File: config.mk
export PLATFORM = ihp-sg13g2
export DESIGN_NAME = rob_commit
export DESIGN_NICKNAME = d
export VERILOG_FILES = /design/src/rtl/rob_commit.sv
export SDC_FILE = /design/constraint.sdc
export NUM_CORES = 1
export LEC_CHECK = 0
export ABC_AREA = 1
export BUFFER_PORTS_ARGS = -buffer_cell sg13g2_buf_2
export CORE_UTILIZATION = 50
export DETAILED_ROUTE_END_ITERATION = 12
export PLACE_DENSITY = 0.7
export SYNTH_ARGS = -nofsm -noshare
export SYNTH_HDL_FRONTEND = slang
export SYNTH_SLANG_ARGS = --single-unit
File: constraint.sdc
create_clock -name clk1 -period 4.24 [get_ports clk1]
set_clock_uncertainty 0.1 [all_clocks]
set_input_delay 0.636 -clock clk1 [delete_from_list [all_inputs] [get_ports clk1]]
set_output_delay 0.636 -clock clk1 [all_outputs]
set_load 0.01 [all_outputs]
File: src/rtl/rob_commit.sv
// rob_commit
// Eight-entry reorder buffer. Issue allocates an entry at the tail and
// receives its index as a tag. The execution unit writes results back by
// tag in any order. Completed entries are retired from the head in program
// order, one registered commit per cycle.
//
// Ports:
//   clk1          clock, all state changes on the rising edge
//   rst_n         asynchronous active-low reset
//   flush         synchronous clear of every entry
//   alloc_valid   issue requests a new entry
//   alloc_rd      destination register of the allocating instruction
//   alloc_ready   combinational, high while the buffer is not full
//   alloc_tag     combinational, tag handed to the allocating instruction
//   wb_valid      execution result valid
//   wb_tag        entry index of the result
//   wb_data       result value
//   commit_valid  registered, one-cycle pulse per retired entry
//   commit_tag    registered, tag of the retired entry
//   commit_rd     registered, destination register of the retired entry
//   commit_data   registered, value for the register bank
//   count         registered, number of occupied entries (0..8)
//   empty         combinational, high when count is zero
module rob_commit #(
   parameter int DEPTH = 8,
   parameter int DW    = 8,
   parameter int RW    = 4
) (
   input  logic          clk1,
   input  logic          rst_n,
   input  logic          flush,
   input  logic          alloc_valid,
   input  logic [RW-1:0] alloc_rd,
   output logic          alloc_ready,
   output logic [2:0]    alloc_tag,
   input  logic          wb_valid,
   input  logic [2:0]    wb_tag,
   input  logic [DW-1:0] wb_data,
   output logic          commit_valid,
   output logic [2:0]    commit_tag,
   output logic [RW-1:0] commit_rd,
   output logic [DW-1:0] commit_data,
   output logic [3:0]    count,
   output logic          empty
);

   localparam logic [3:0] FULL_COUNT = 4'(DEPTH);

   logic [DEPTH-1:0] r_busy;
   logic [DEPTH-1:0] r_done;
   logic [RW-1:0]    r_rd   [DEPTH];
   logic [DW-1:0]    r_data [DEPTH];
   logic [2:0]       r_head;
   logic [2:0]       r_tail;
   logic [3:0]       r_count;
   logic             r_commit_valid;
   logic [2:0]       r_commit_tag;
   logic [RW-1:0]    r_commit_rd;
   logic [DW-1:0]    r_commit_data;

   logic w_alloc;
   logic w_wb;
   logic w_commit;

   // Head and tail coincide both when empty and when full, so fullness is
   // judged from the count alone. A full buffer refuses allocation even in
   // a cycle that retires, because readiness comes from the registered count.
   // Writeback and commit both look at registered busy/done bits, which is
   // why a writeback to the tail being allocated is dropped and why a
   // writeback to the head only commits one edge later.
   always_comb begin
      alloc_ready = (r_count < FULL_COUNT);
      alloc_tag   = r_tail;
      empty       = (r_count == 4'd0);
      w_alloc     = alloc_valid && alloc_ready;
      w_wb        = wb_valid && r_busy[wb_tag];
      w_commit    = r_busy[r_head] && r_done[r_head];
   end

   // Per-entry storage. The commit clear is written last so that an entry
   // retiring in the same cycle as a late writeback still ends up empty;
   // the retired values were already captured from the old contents.
   always_ff @(posedge clk1 or negedge rst_n) begin
      if (!rst_n) begin
         r_busy <= '0;
         r_done <= '0;
         for (int i = 0; i < DEPTH; i++) begin
            r_rd[i]   <= '0;
            r_data[i] <= '0;
         end
      end else if (flush) begin
         r_busy <= '0;
         r_done <= '0;
      end else begin
         if (w_alloc) begin
            r_busy[r_tail] <= 1'b1;
            r_done[r_tail] <= 1'b0;
            r_rd[r_tail]   <= alloc_rd;
         end
         if (w_wb) begin
            r_done[wb_tag] <= 1'b1;
            r_data[wb_tag] <= wb_data;
         end
         if (w_commit) begin
            r_busy[r_head] <= 1'b0;
            r_done[r_head] <= 1'b0;
         end
      end
   end

   // Pointers and occupancy. The 3-bit pointers wrap naturally from 7 to 0,
   // and an allocate paired with a commit leaves the count where it was.
   always_ff @(posedge clk1 or negedge rst_n) begin
      if (!rst_n) begin
         r_head  <= '0;
         r_tail  <= '0;
         r_count <= '0;
      end else if (flush) begin
         r_head  <= '0;
         r_tail  <= '0;
         r_count <= '0;
      end else begin
         if (w_alloc) begin
            r_tail <= r_tail + 3'd1;
         end
         if (w_commit) begin
            r_head <= r_head + 3'd1;
         end
         case ({w_alloc, w_commit})
            2'b10:   r_count <= r_count + 4'd1;
            2'b01:   r_count <= r_count - 4'd1;
            default: r_count <= r_count;
         endcase
      end
   end

   // Registered commit port. Flush only kills the valid pulse; the payload
   // keeps whatever was last retired so the register bank sees stable data.
   always_ff @(posedge clk1 or negedge rst_n) begin
      if (!rst_n) begin
         r_commit_valid <= 1'b0;
         r_commit_tag   <= '0;
         r_commit_rd    <= '0;
         r_commit_data  <= '0;
      end else if (flush) begin
         r_commit_valid <= 1'b0;
      end else begin
         r_commit_valid <= w_commit;
         if (w_commit) begin
            r_commit_tag  <= r_head;
            r_commit_rd   <= r_rd[r_head];
            r_commit_data <= r_data[r_head];
         end
      end
   end

   assign commit_valid = r_commit_valid;
   assign commit_tag   = r_commit_tag;
   assign commit_rd    = r_commit_rd;
   assign commit_data  = r_commit_data;
   assign count        = r_count;

endmodule

==> flow_metrics.tcl, run 1 <==
set metrics [dict create \
    end_kind "flip-flop" \
    antenna_found_initial 0 \
    die_h_um 189 \
    drt_first_pass_iters 4 \
    internal_power_uw 3070 \
    post-route-util_pct 59.1 \
    setup_viol 0 \
    grt_pass1_vias 5463 \
    min_to "r_data[2]" \
    nNetsFinal 822 \
    rsz0062_at_grt "no" \
    cp_common_cell "nand2_2" \
    crit_chain "buf_1 > inv_8 > nand2_2 > nor2_1 > nor2_1 > nand2_1 > nand2_2 > nand2_2 > nand2_1 > buf_1 > a21oi_2 > nor2_2 > nor2b_2 > nand2_2 > nand2_2" \
    num_vias 5275 \
    max_freq_mhz 461 \
    startpoint_type "flip-flop" \
    start_util_pct 50.9 \
    p_leak_uw 0.689 \
    p_sw_share_pct 16.6 \
    synth_cell_types 28 \
    ys_seq_area_share_pct 57.4 \
    die_w_um 189 \
    post_cts.repair.setup_buffers 0 \
    cp_slowest_cell "buf_1" \
    ir_drop_mv 3.91 \
    clk_path_buf_depth 3 \
    crit_required_ps 4390 \
    metal3_usage_pct 14.3 \
    fin_ws_ps 2070 \
    layout-area-overhead-vs-synth_pct 16.1 \
    io_pins 45 \
    wl_per_cell_um 27.5 \
    portBuffers 44 \
    fin_crit_ps 2170 \
    synth-compound-area-share_pct 13.6 \
    pwr-share-seq_pct 52.2 \
    timing.rr.end "count[3]" \
    cts_buffers 49 \
    cts.sinks 138 \
    pwr_density_cell_mw_per_mm2 270 \
    metal2_usage_pct 20.7 \
    postSynthAreaPerCell_um2 17.2 \
    grt_pass1_wl_um 35400 \
    globalRouteTotalUtil_pct 8.57 \
    overflow 0 \
    cp_max_fo 8 \
    global_route.usage.metal4_pct 0 \
    tns_ps 0 \
    drt_iter0_drc 231 \
    grt-busiest-layer "Metal2" \
    cp.arrival_ps 2320 \
    place_ws_ps 1930 \
    drv_slew 0 \
    synthMuxAreaShare_pct 2.77 \
    synth_comb_area_leader "simple AND/OR/NAND/NOR gates" \
    whs_ps 188 \
    synth_simple_gate_area_share_pct 20.1 \
    hold_viol_final 0 \
    grt_max_degree 17 \
    combPwrFrac_pct 4.3 \
    finalCritPeriodShare_pct 51.2 \
    holdPathStages 2 \
    r2r-start "r_head[0]" \
    ctsHoldBuffers 0 \
    crit_type "reg2reg" \
    syn_inst 685 \
    p_sw_uw 611 \
    clkLatencyLatePin_ps 370 \
    r2r_cells 15 \
    place_congestion 0.484 \
    core_mm2 0.0232 \
    drive_gt1_share_pct 16.5 \
    synth_nets 705 \
    slew_headroom_pct 81.8 \
    cp_slowest_stage_delay_ps 330 \
    num_tap_cells 0 \
    avgViaCountPerCell 6.51 \
    cap_violations 0 \
    diodes 0 \
    ys_warn_count 1 \
    tightest_slew_ps 456 \
    cts_htree_levels 5 \
    drc_errors 0 \
    postCtsResizedCells 0 \
    p_clk_share_pct 43.5 \
    num_rows 40 \
    drv_fanout 1 \
    hpwl_um 16500 \
    fp.dieArea_mm2 0.0355 \
    synth_xor_area_share_pct 0 \
    ant_nets 0 \
    ys_ff_latch 138 \
    violations "fanout limit" \
    status "complete, but fails checks" \
    r2r_setup_slack_ps 2070 \
    cts_root_buffer "buf_8" \
    clk_pin_slew_ps 30 \
    worstHoldStart "r_data[2]" \
    drt-total-wl_um 22300 \
    min_path_type "reg2reg" \
    cts_tree "built" \
    synth_area_mm2 0.0118 \
]
## flip-flops by register name, summed over array words and instances, names as in the netlist
| signal | count |
|---|---|
| r_data | 64 |
| r_rd | 32 |
| commit_data | 8 |
| r_busy | 8 |
| r_done | 8 |
| commit_rd | 4 |
| count | 4 |
| alloc_tag | 3 |
| commit_tag | 3 |
| r_head | 3 |
| commit_valid | 1 |
## metal layers
metal	share of wire, %	vias to the layer above	wire length (µm)
Metal1	-	2680	-
Metal2	51	2484	11300
Metal3	47	111	10500
Metal4	2.1	0	473
Metal5	0	-	0
## cell type report
class | instances | area, µm²
fillers | 1167 | 9480
repair buffers | 99 | 798
flip-flops and latches | 138 | 6760
clock inverters | 10 | 54.4
multi-input cells | 472 | 4300
clock buffers | 49 | 1500
inverters | 42 | 254
## cell usage in the layout (no fill, tap or decap), types with 3 or more instances in the layout
cell type / count
dfrbpq_1: 138
nand3_1: 24
o21ai_1: 107
nand2_2: 22
nor2_2: 7
nor2_1: 47
buf_2: 44
a22oi_1: 38
buf_1: 55
inv_2: 4
inv_1: 46
nand2b_1: 3
buf_16: 16
a21oi_1: 14
nand2_1: 148
mux2_1: 18
buf_8: 33
nand4_1: 12
nand3b_1: 3
a21o_1: 3
nor3_1: 16
## power by group through the flow
| stage | registers [µW] | clock network [µW] | logic, µW |
|---|---|---|---|
| floorplan | 1930 | 0 | 94.4 |
| global placement | 1930 | 0 | 150 |
| detailed placement | 1940 | 0 | 157 |
| CTS | 1920 | 1610 | 159 |
| global route | 1930 | 1680 | 178 |
| finish | 1920 | 1600 | 160 |
## Yosys cell counts, drive strengths merged
cell,count,area share (%)
dfrbpq,138,57
nor3,18,1.5
inv,42,2.2
a221oi,2,0.25
o21ai,107,8.2
nand3,24,1.8
nand2b,3,0.23
nor2,54,3.5
nand2,170,11
a21o,3,0.32
a21oi,16,1.3
a22oi,38,3.5
mux2,18,2.8
buf,33,3.9
nor4,1,0.092
nand4,12,1.1
nand3b,3,0.32
nor2b,3,0.29
## worst max-delay path by stage
| stage | startpoint | to | slack (ps) | cells after the start |
|---|---|---|---|---|
| final | r_head[0] | count[3] | 2070 | 15 |
| after global routing | r_head[0] | count[3] | 1910 | 15 |
| after CTS | r_head[0] | count[3] | 2100 | 15 |
| after detailed placement | wb_tag[2] | r_data[40] | 1930 | 13 |
| after global placement | wb_tag[1] | r_data[37] | 2000 | 13 |
| after floorplan | wb_tag[1] | r_data[32] | 2510 | 12 |
## critical path: cells and delay by family (launching register included)
family | cells | cell delay, ps
AOI/OAI and AO/OA | 1 | 110
buffers and inverters | 3 | 620
DFF | 1 | 300
and+or+nand+nor | 11 | 920
## stage by stage
step | total power, µW | area [µm²] | std cells
after floorplan | 2020 | 11800 | 685
after global placement | 2080 | 12100 | 751
after detailed placement | 2090 | 12100 | 751
after CTS | 3690 | 13700 | 810
after global routing | 3790 | 13700 | 810
final | 3690 | 13700 | 810
## logic make-up after synthesis
group           after synthesis
buf+inv                      75
flops                       138
compound gates              166
mux                          18
simple gates                288
Note: power is estimated with default switching activity, not from simulation.
==> inputs of run 2 (changes only) <==
- ABC_AREA: 1 -> 0
- clock period: 4.24 -> 2.3 ns (I/O delays scaled with it)
==> run 2 against run 1 <==
Against the previous run:
- the run still ends with fanout limit unresolved
- area after synthesis rose by 0.18%
- setup slack got worse by 1600 ps
- worst hold slack got worse by 98 ps
- via count fell by 22%
==> flow_metrics.tcl, run 2 <==
set metrics [dict create \
    status "complete, but fails checks" \
    violations "fanout limit" \
    start_util_pct 51.0 \
    drive_gt1_share_pct 16.8 \
    core_mm2 0.0232 \
    postCtsResizedCells 0 \
    clk_path_buf_depth 3 \
    clkLatencyLatePin_ps 380 \
    drt_iter0_drc 227 \
    synth_area_mm2 0.0118 \
    clk_pin_slew_ps 30 \
    cts_root_buffer "buf_8" \
    hold_viol_final 0 \
    layout-area-overhead-vs-synth_pct 16.1 \
    ys_warn_count 1 \
    grt_pass1_vias 4544 \
    slew_headroom_pct 83.3 \
    pwr_density_cell_mw_per_mm2 496 \
    ys_seq_area_share_pct 57.3 \
    ant_nets 0 \
    synthFlopType "dfrbpq_1" \
    synth_cell_types 34 \
    post-route-util_pct 59.2 \
    post_cts.repair.setup_buffers 0 \
    largest_reg_flops 64 \
    die_h_um 189 \
    synthTopCellsByArea "dfrbpq_1 57%, mux2_1 20%, mux4_1 5.8%, buf_1 2.1%, nor2_1 1.6%" \
    synth_commonest_cells "138 x dfrbpq_1, 131 x mux2_1, 34 x buf_1" \
    drt_first_pass_iters 4 \
    finalCritPeriodShare_pct 79.3 \
    setup_viol 0 \
    end_kind "flip-flop" \
    synth_top_area_share_pct 57.3 \
    nNetsFinal 618 \
    cap_violations 0 \
    syn_inst 493 \
    antenna_found_initial 0 \
    largest_register "r_data" \
    p_leak_uw 0.693 \
    io_pins 45 \
    crit_type "reg2reg" \
    place_congestion 0.508 \
    rsz0062_at_grt "no" \
    fin_crit_ps 1820 \
    num_rows 40 \
    postSynthAreaPerCell_um2 23.9 \
    overflow 0 \
    wl_per_cell_um 33.9 \
    tns_ps 0 \
    die_w_um 189 \
    ir_drop_mv 3.82 \
    diodes 0 \
    tightest_slew_ps 418 \
    cts_buffers 49 \
    fin_ws_ps 475 \
    reg.largest.list "r_data x64, r_rd x32" \
    ys_ff_latch 138 \
    num_vias 4100 \
    hpwl_um 14500 \
    drv_fanout 1 \
    cts_tree "built" \
    cp_max_fo 8 \
    globalRouteTotalUtil_pct 7.94 \
    cp.arrival_ps 1970 \
    cts.sinks 138 \
    drt-total-wl_um 20600 \
    avgViaCountPerCell 6.77 \
    cts_htree_levels 5 \
    num_tap_cells 0 \
    crit_required_ps 2450 \
    drv_slew 0 \
    most-common-layout-cells "138 x dfrbpq_1, 131 x mux2_1, 53 x buf_1" \
    max_freq_mhz 548 \
    startpoint_type "flip-flop" \
    yosys.cell_count.top_type "dfrbpq_1" \
    min_path_type "in2async" \
    place_ws_ps 503 \
    final_common_cell "dfrbpq_1" \
    synth_nets 513 \
    fp.dieArea_mm2 0.0356 \
    grt_max_degree 17 \
    whs_ps 89.4 \
    synth_top_area_cell "dfrbpq_1" \
    drc_errors 0 \
    ctsHoldBuffers 0 \
    portBuffers 44 \
    grt_pass1_wl_um 32100 \
]
## run 2: changes by cell type in the layout (fill, tap and decap cells not counted), sizes merged, moves of 27 or more
cell,before,now
inv,52,21
nor2,54,27
o21ai,107,3
nand2,170,14
mux2,18,131
a22oi,38,7
## run 2: final timing paths
kind                                      from             end  cells after the start  slack (ps)
worst min register to register  commit_data[6]  commit_data[6]                      1         210
min in group clk1                     wb_valid       r_done[4]                      3         100
worst max-delay path                 r_head[0]  commit_data[2]                      8         480
max in group asynchronous                rst_n  commit_data[1]                      4        1280
worst max register to register       r_head[0]  commit_data[2]                      8         480
worst min-delay path                     rst_n        count[2]                      1          90
## run 2: power breakdown
group	internal [µW]	switching (µW)
Clock	2070	869
Sequential	3470	59.6
Combinational	182	139
## run 2: layer usage
metal | track usage (%) | wire [µm]
Metal2 | 19.2 | 10800
Metal3 | 13.2 | 9560
Metal5 | 0 | 0
Metal4 | 0.0754 | 257
## run 2: layout make-up
type / instances / area (µm²)
sequential: 138 / 6760
timing repair buffer: 99 / 802
multi-input combinational: 299 / 4520
clock inverter: 10 / 54.4
inverter: 11 / 59.9
clock buffer: 49 / 1500
fill: 1120 / 9450
## run 2: metrics by stage
stage / total power [µW] / std cells / cell area [µm²]
finish: 6790 / 606 / 13700
global route: 6980 / 606 / 13700
CTS: 6810 / 606 / 13700
detailed placement: 3870 / 547 / 12100
global placement: 3860 / 547 / 12100
floorplan: 3760 / 493 / 11800
## run 2: kinds of logic (layout without fill, tap and decap cells)
group           count (synthesis)  in the layout  synth area share (%)
mux                           149            149                  25.9
flops                         138            138                  57.3
buf+inv                        56            169                  4.41
simple gates                  109            109                  8.35
compound gates                 36             36                  3.40
xor+xnor                        5              5                 0.615
## run 2: critical path, stage by stage (launching register included)
cell and delay [ps]:
dfrbpq_1 230, buf_1 170, and4_1 210, a21oi_2 50, a21oi_2 120, nand2b_2 150, nor2b_2 270, buf_2 210
mux2_1 180
==> inputs of run 3 (changes only) <==
- ABC_AREA: 0 -> 1
- clock period: 2.3 -> 1.7 ns (I/O delays scaled with it)
==> run 3 against run 2 <==
Against the previous run:
- the flow still finishes with violations (fanout limit)
- sequential cell count is the same
- non-clock buffer count grew 23
- die area fell by 0.15%
- sequential power grew 36%
- setup slack worse by 320 ps
- maximum frequency increased by 18%
- worst hold slack worse by 24 ps
- critical path depth up 2
- cell area rose by 1.9%
- core utilization rose by 1.1 points
- via count grew 31%
- critical path type unchanged
==> flow_metrics.tcl, run 3 (synthesized netlist as in run 1, its figures left out) <==
set metrics [dict create \
    r2r_cells 10 \
    largest_register "r_data" \
    place_ws_ps -41.3 \
    diodes 0 \
    holdPathStages 5 \
    p_leak_uw 0.670 \
    start_util_pct 50.9 \
    die_h_um 189 \
    slew_headroom_pct 84.8 \
    startpoint_type "flip-flop" \
    cts_buffers 49 \
    num_rows 40 \
    grt_pass1_vias 5542 \
    cp.arrival_ps 1660 \
    drt_iter0_drc 284 \
    drt-total-wl_um 23000 \
    whs_ps 65.8 \
    clk_pin_slew_ps 20 \
    crit_chain "nand2_2 > nor2_1 > nor2_1 > nand2_1 > nand2_2 > nand2_2 > nand2_2 > buf_2 > buf_1 > o21ai_1" \
    grt_pass1_wl_um 36500 \
    ant_nets 0 \
    cts_tree "built" \
    crit_cells 10 \
    wl_per_cell_um 27.7 \
    num_vias 5362 \
    pwr_density_cell_mw_per_mm2 656 \
    final_common_cell "nand2_1" \
    cap_violations 0 \
    cp_slowest_stage_delay_ps 280 \
    grt_max_degree 17 \
    wl_metal2_um 11700 \
    reg.largest.list "r_data x64, r_rd x32" \
    tightest_slew_ps 381 \
    post_cts.repair.setup_buffers 0 \
    setup_viol 0 \
    cp_common_cell "nand2_2" \
    crit_buf_inv 2 \
    cp_slowest_cell "dfrbpq_1" \
    fin_crit_ps 1540 \
    tns_ps 0 \
    globalRouteTotalUtil_pct 8.76 \
    crit_required_ps 1820 \
    status "complete, but fails checks" \
    route.metal4.wl_um 639 \
    num_tap_cells 0 \
    ir_drop_mv 16.0 \
    antenna_found_initial 0 \
    core_mm2 0.0232 \
    avgViaCountPerCell 6.44 \
    end_kind "flip-flop" \
    nFillCells 1179 \
    cts_root_buffer "buf_8" \
    place_congestion 0.495 \
    drv_slew 0 \
    max_freq_mhz 649 \
    drc_errors 0 \
    io_pins 45 \
    violations "fanout limit" \
    finalCritPeriodShare_pct 90.6 \
    wl_metal3_um 10700 \
    drv_fanout 1 \
    hold_viol_final 0 \
    cts_htree_levels 5 \
    drive_gt1_share_pct 18.6 \
    critical_path.top_delay_family "simple AND/OR/NAND/NOR gates" \
    overflow 0 \
    crit_type "reg2reg" \
    rsz0062_at_grt "no" \
    die_w_um 189 \
    clkLatencyLatePin_ps 360 \
    cts.sinks 138 \
    hpwl_um 17100 \
    nNetsFinal 845 \
    largest_reg_flops 64 \
    layout-area-overhead-vs-synth_pct 18.5 \
    cp_max_fo 7 \
    portBuffers 44 \
    drt_first_pass_iters 4 \
    most-common-layout-cells "147 x nand2_1, 137 x dfrbpq_1, 107 x o21ai_1" \
    fp.dieArea_mm2 0.0355 \
    min_path_type "in2reg" \
    fin_ws_ps 160 \
    clk_path_buf_depth 3 \
]
run 3: changes by cell type in the layout (fill, tap and decap cells not counted), sizes merged, moves of 27 or more:
cell	change
nor2	+27
inv	+31
nand2	+156
o21ai	+104
a22oi	+31
mux2	-113
run 3: path summary, 6_finish.rpt:
check	from	end	slack (ps)
setup / recovery	r_head[1]	commit_tag[2]	160
hold / removal	wb_valid	r_done[4]	70
setup reg to reg	r_head[1]	commit_tag[2]	160
hold reg to reg	r_data[57]	r_data[57]	190
max in group asynchronous	rst_n	r_rd[0]	870
min in group asynchronous	rst_n	r_data[22]	170
run 3: repair_timing:
item | CTS | global route
gates resized for setup | 0 | 2
endpoints found under the hold margin | 3 | 0
endpoints found under the setup margin | 0 | 14
hold buffers | 1 | 0
run 3: worst min-delay path, stage by stage:
cell and delay, ps:
buf_2 60, nand2_2 40, inv_1 50, nand2_1 40, a21oi_1 50
run 3: through the flow:
step           util (%)  total power, µW  std cells  area (µm²)
4_1_cts            60.3             9180        833       14000
5_1_grt            60.3             9400        833       14000
2_1_floorplan         -             5050        685       11800
6_report           60.3             9160        833       14000
3_3_place_gp       53.5             5200        773       12400
3_5_place_dp       53.5             5230        773       12400
run 3: area by class of cell:
type,count,area (µm²),area share (%)
inverter,42,254,1.82
clock buffer,49,1500,10.8
clock inverter,10,54.4,0.390
sequential,138,6760,48.5
timing repair buffer,122,1080,7.71
multi-input combinational,472,4310,30.9
run 3: where the power goes:
group          internal (µW)  switching, µW  total (µW)
logic                    159            244         403
registers               4710           88.7        4800
clock network           2800           1150        3950
total                   7670           1480        9160
run 3: layer usage:
layer	share of wire, %	vias up	global-route usage [%]
Metal2	51	2496	21.3
Metal5	0	-	0
Metal3	46	128	14.4
Metal4	2.8	0	0.0377
Metal1	-	2738	-
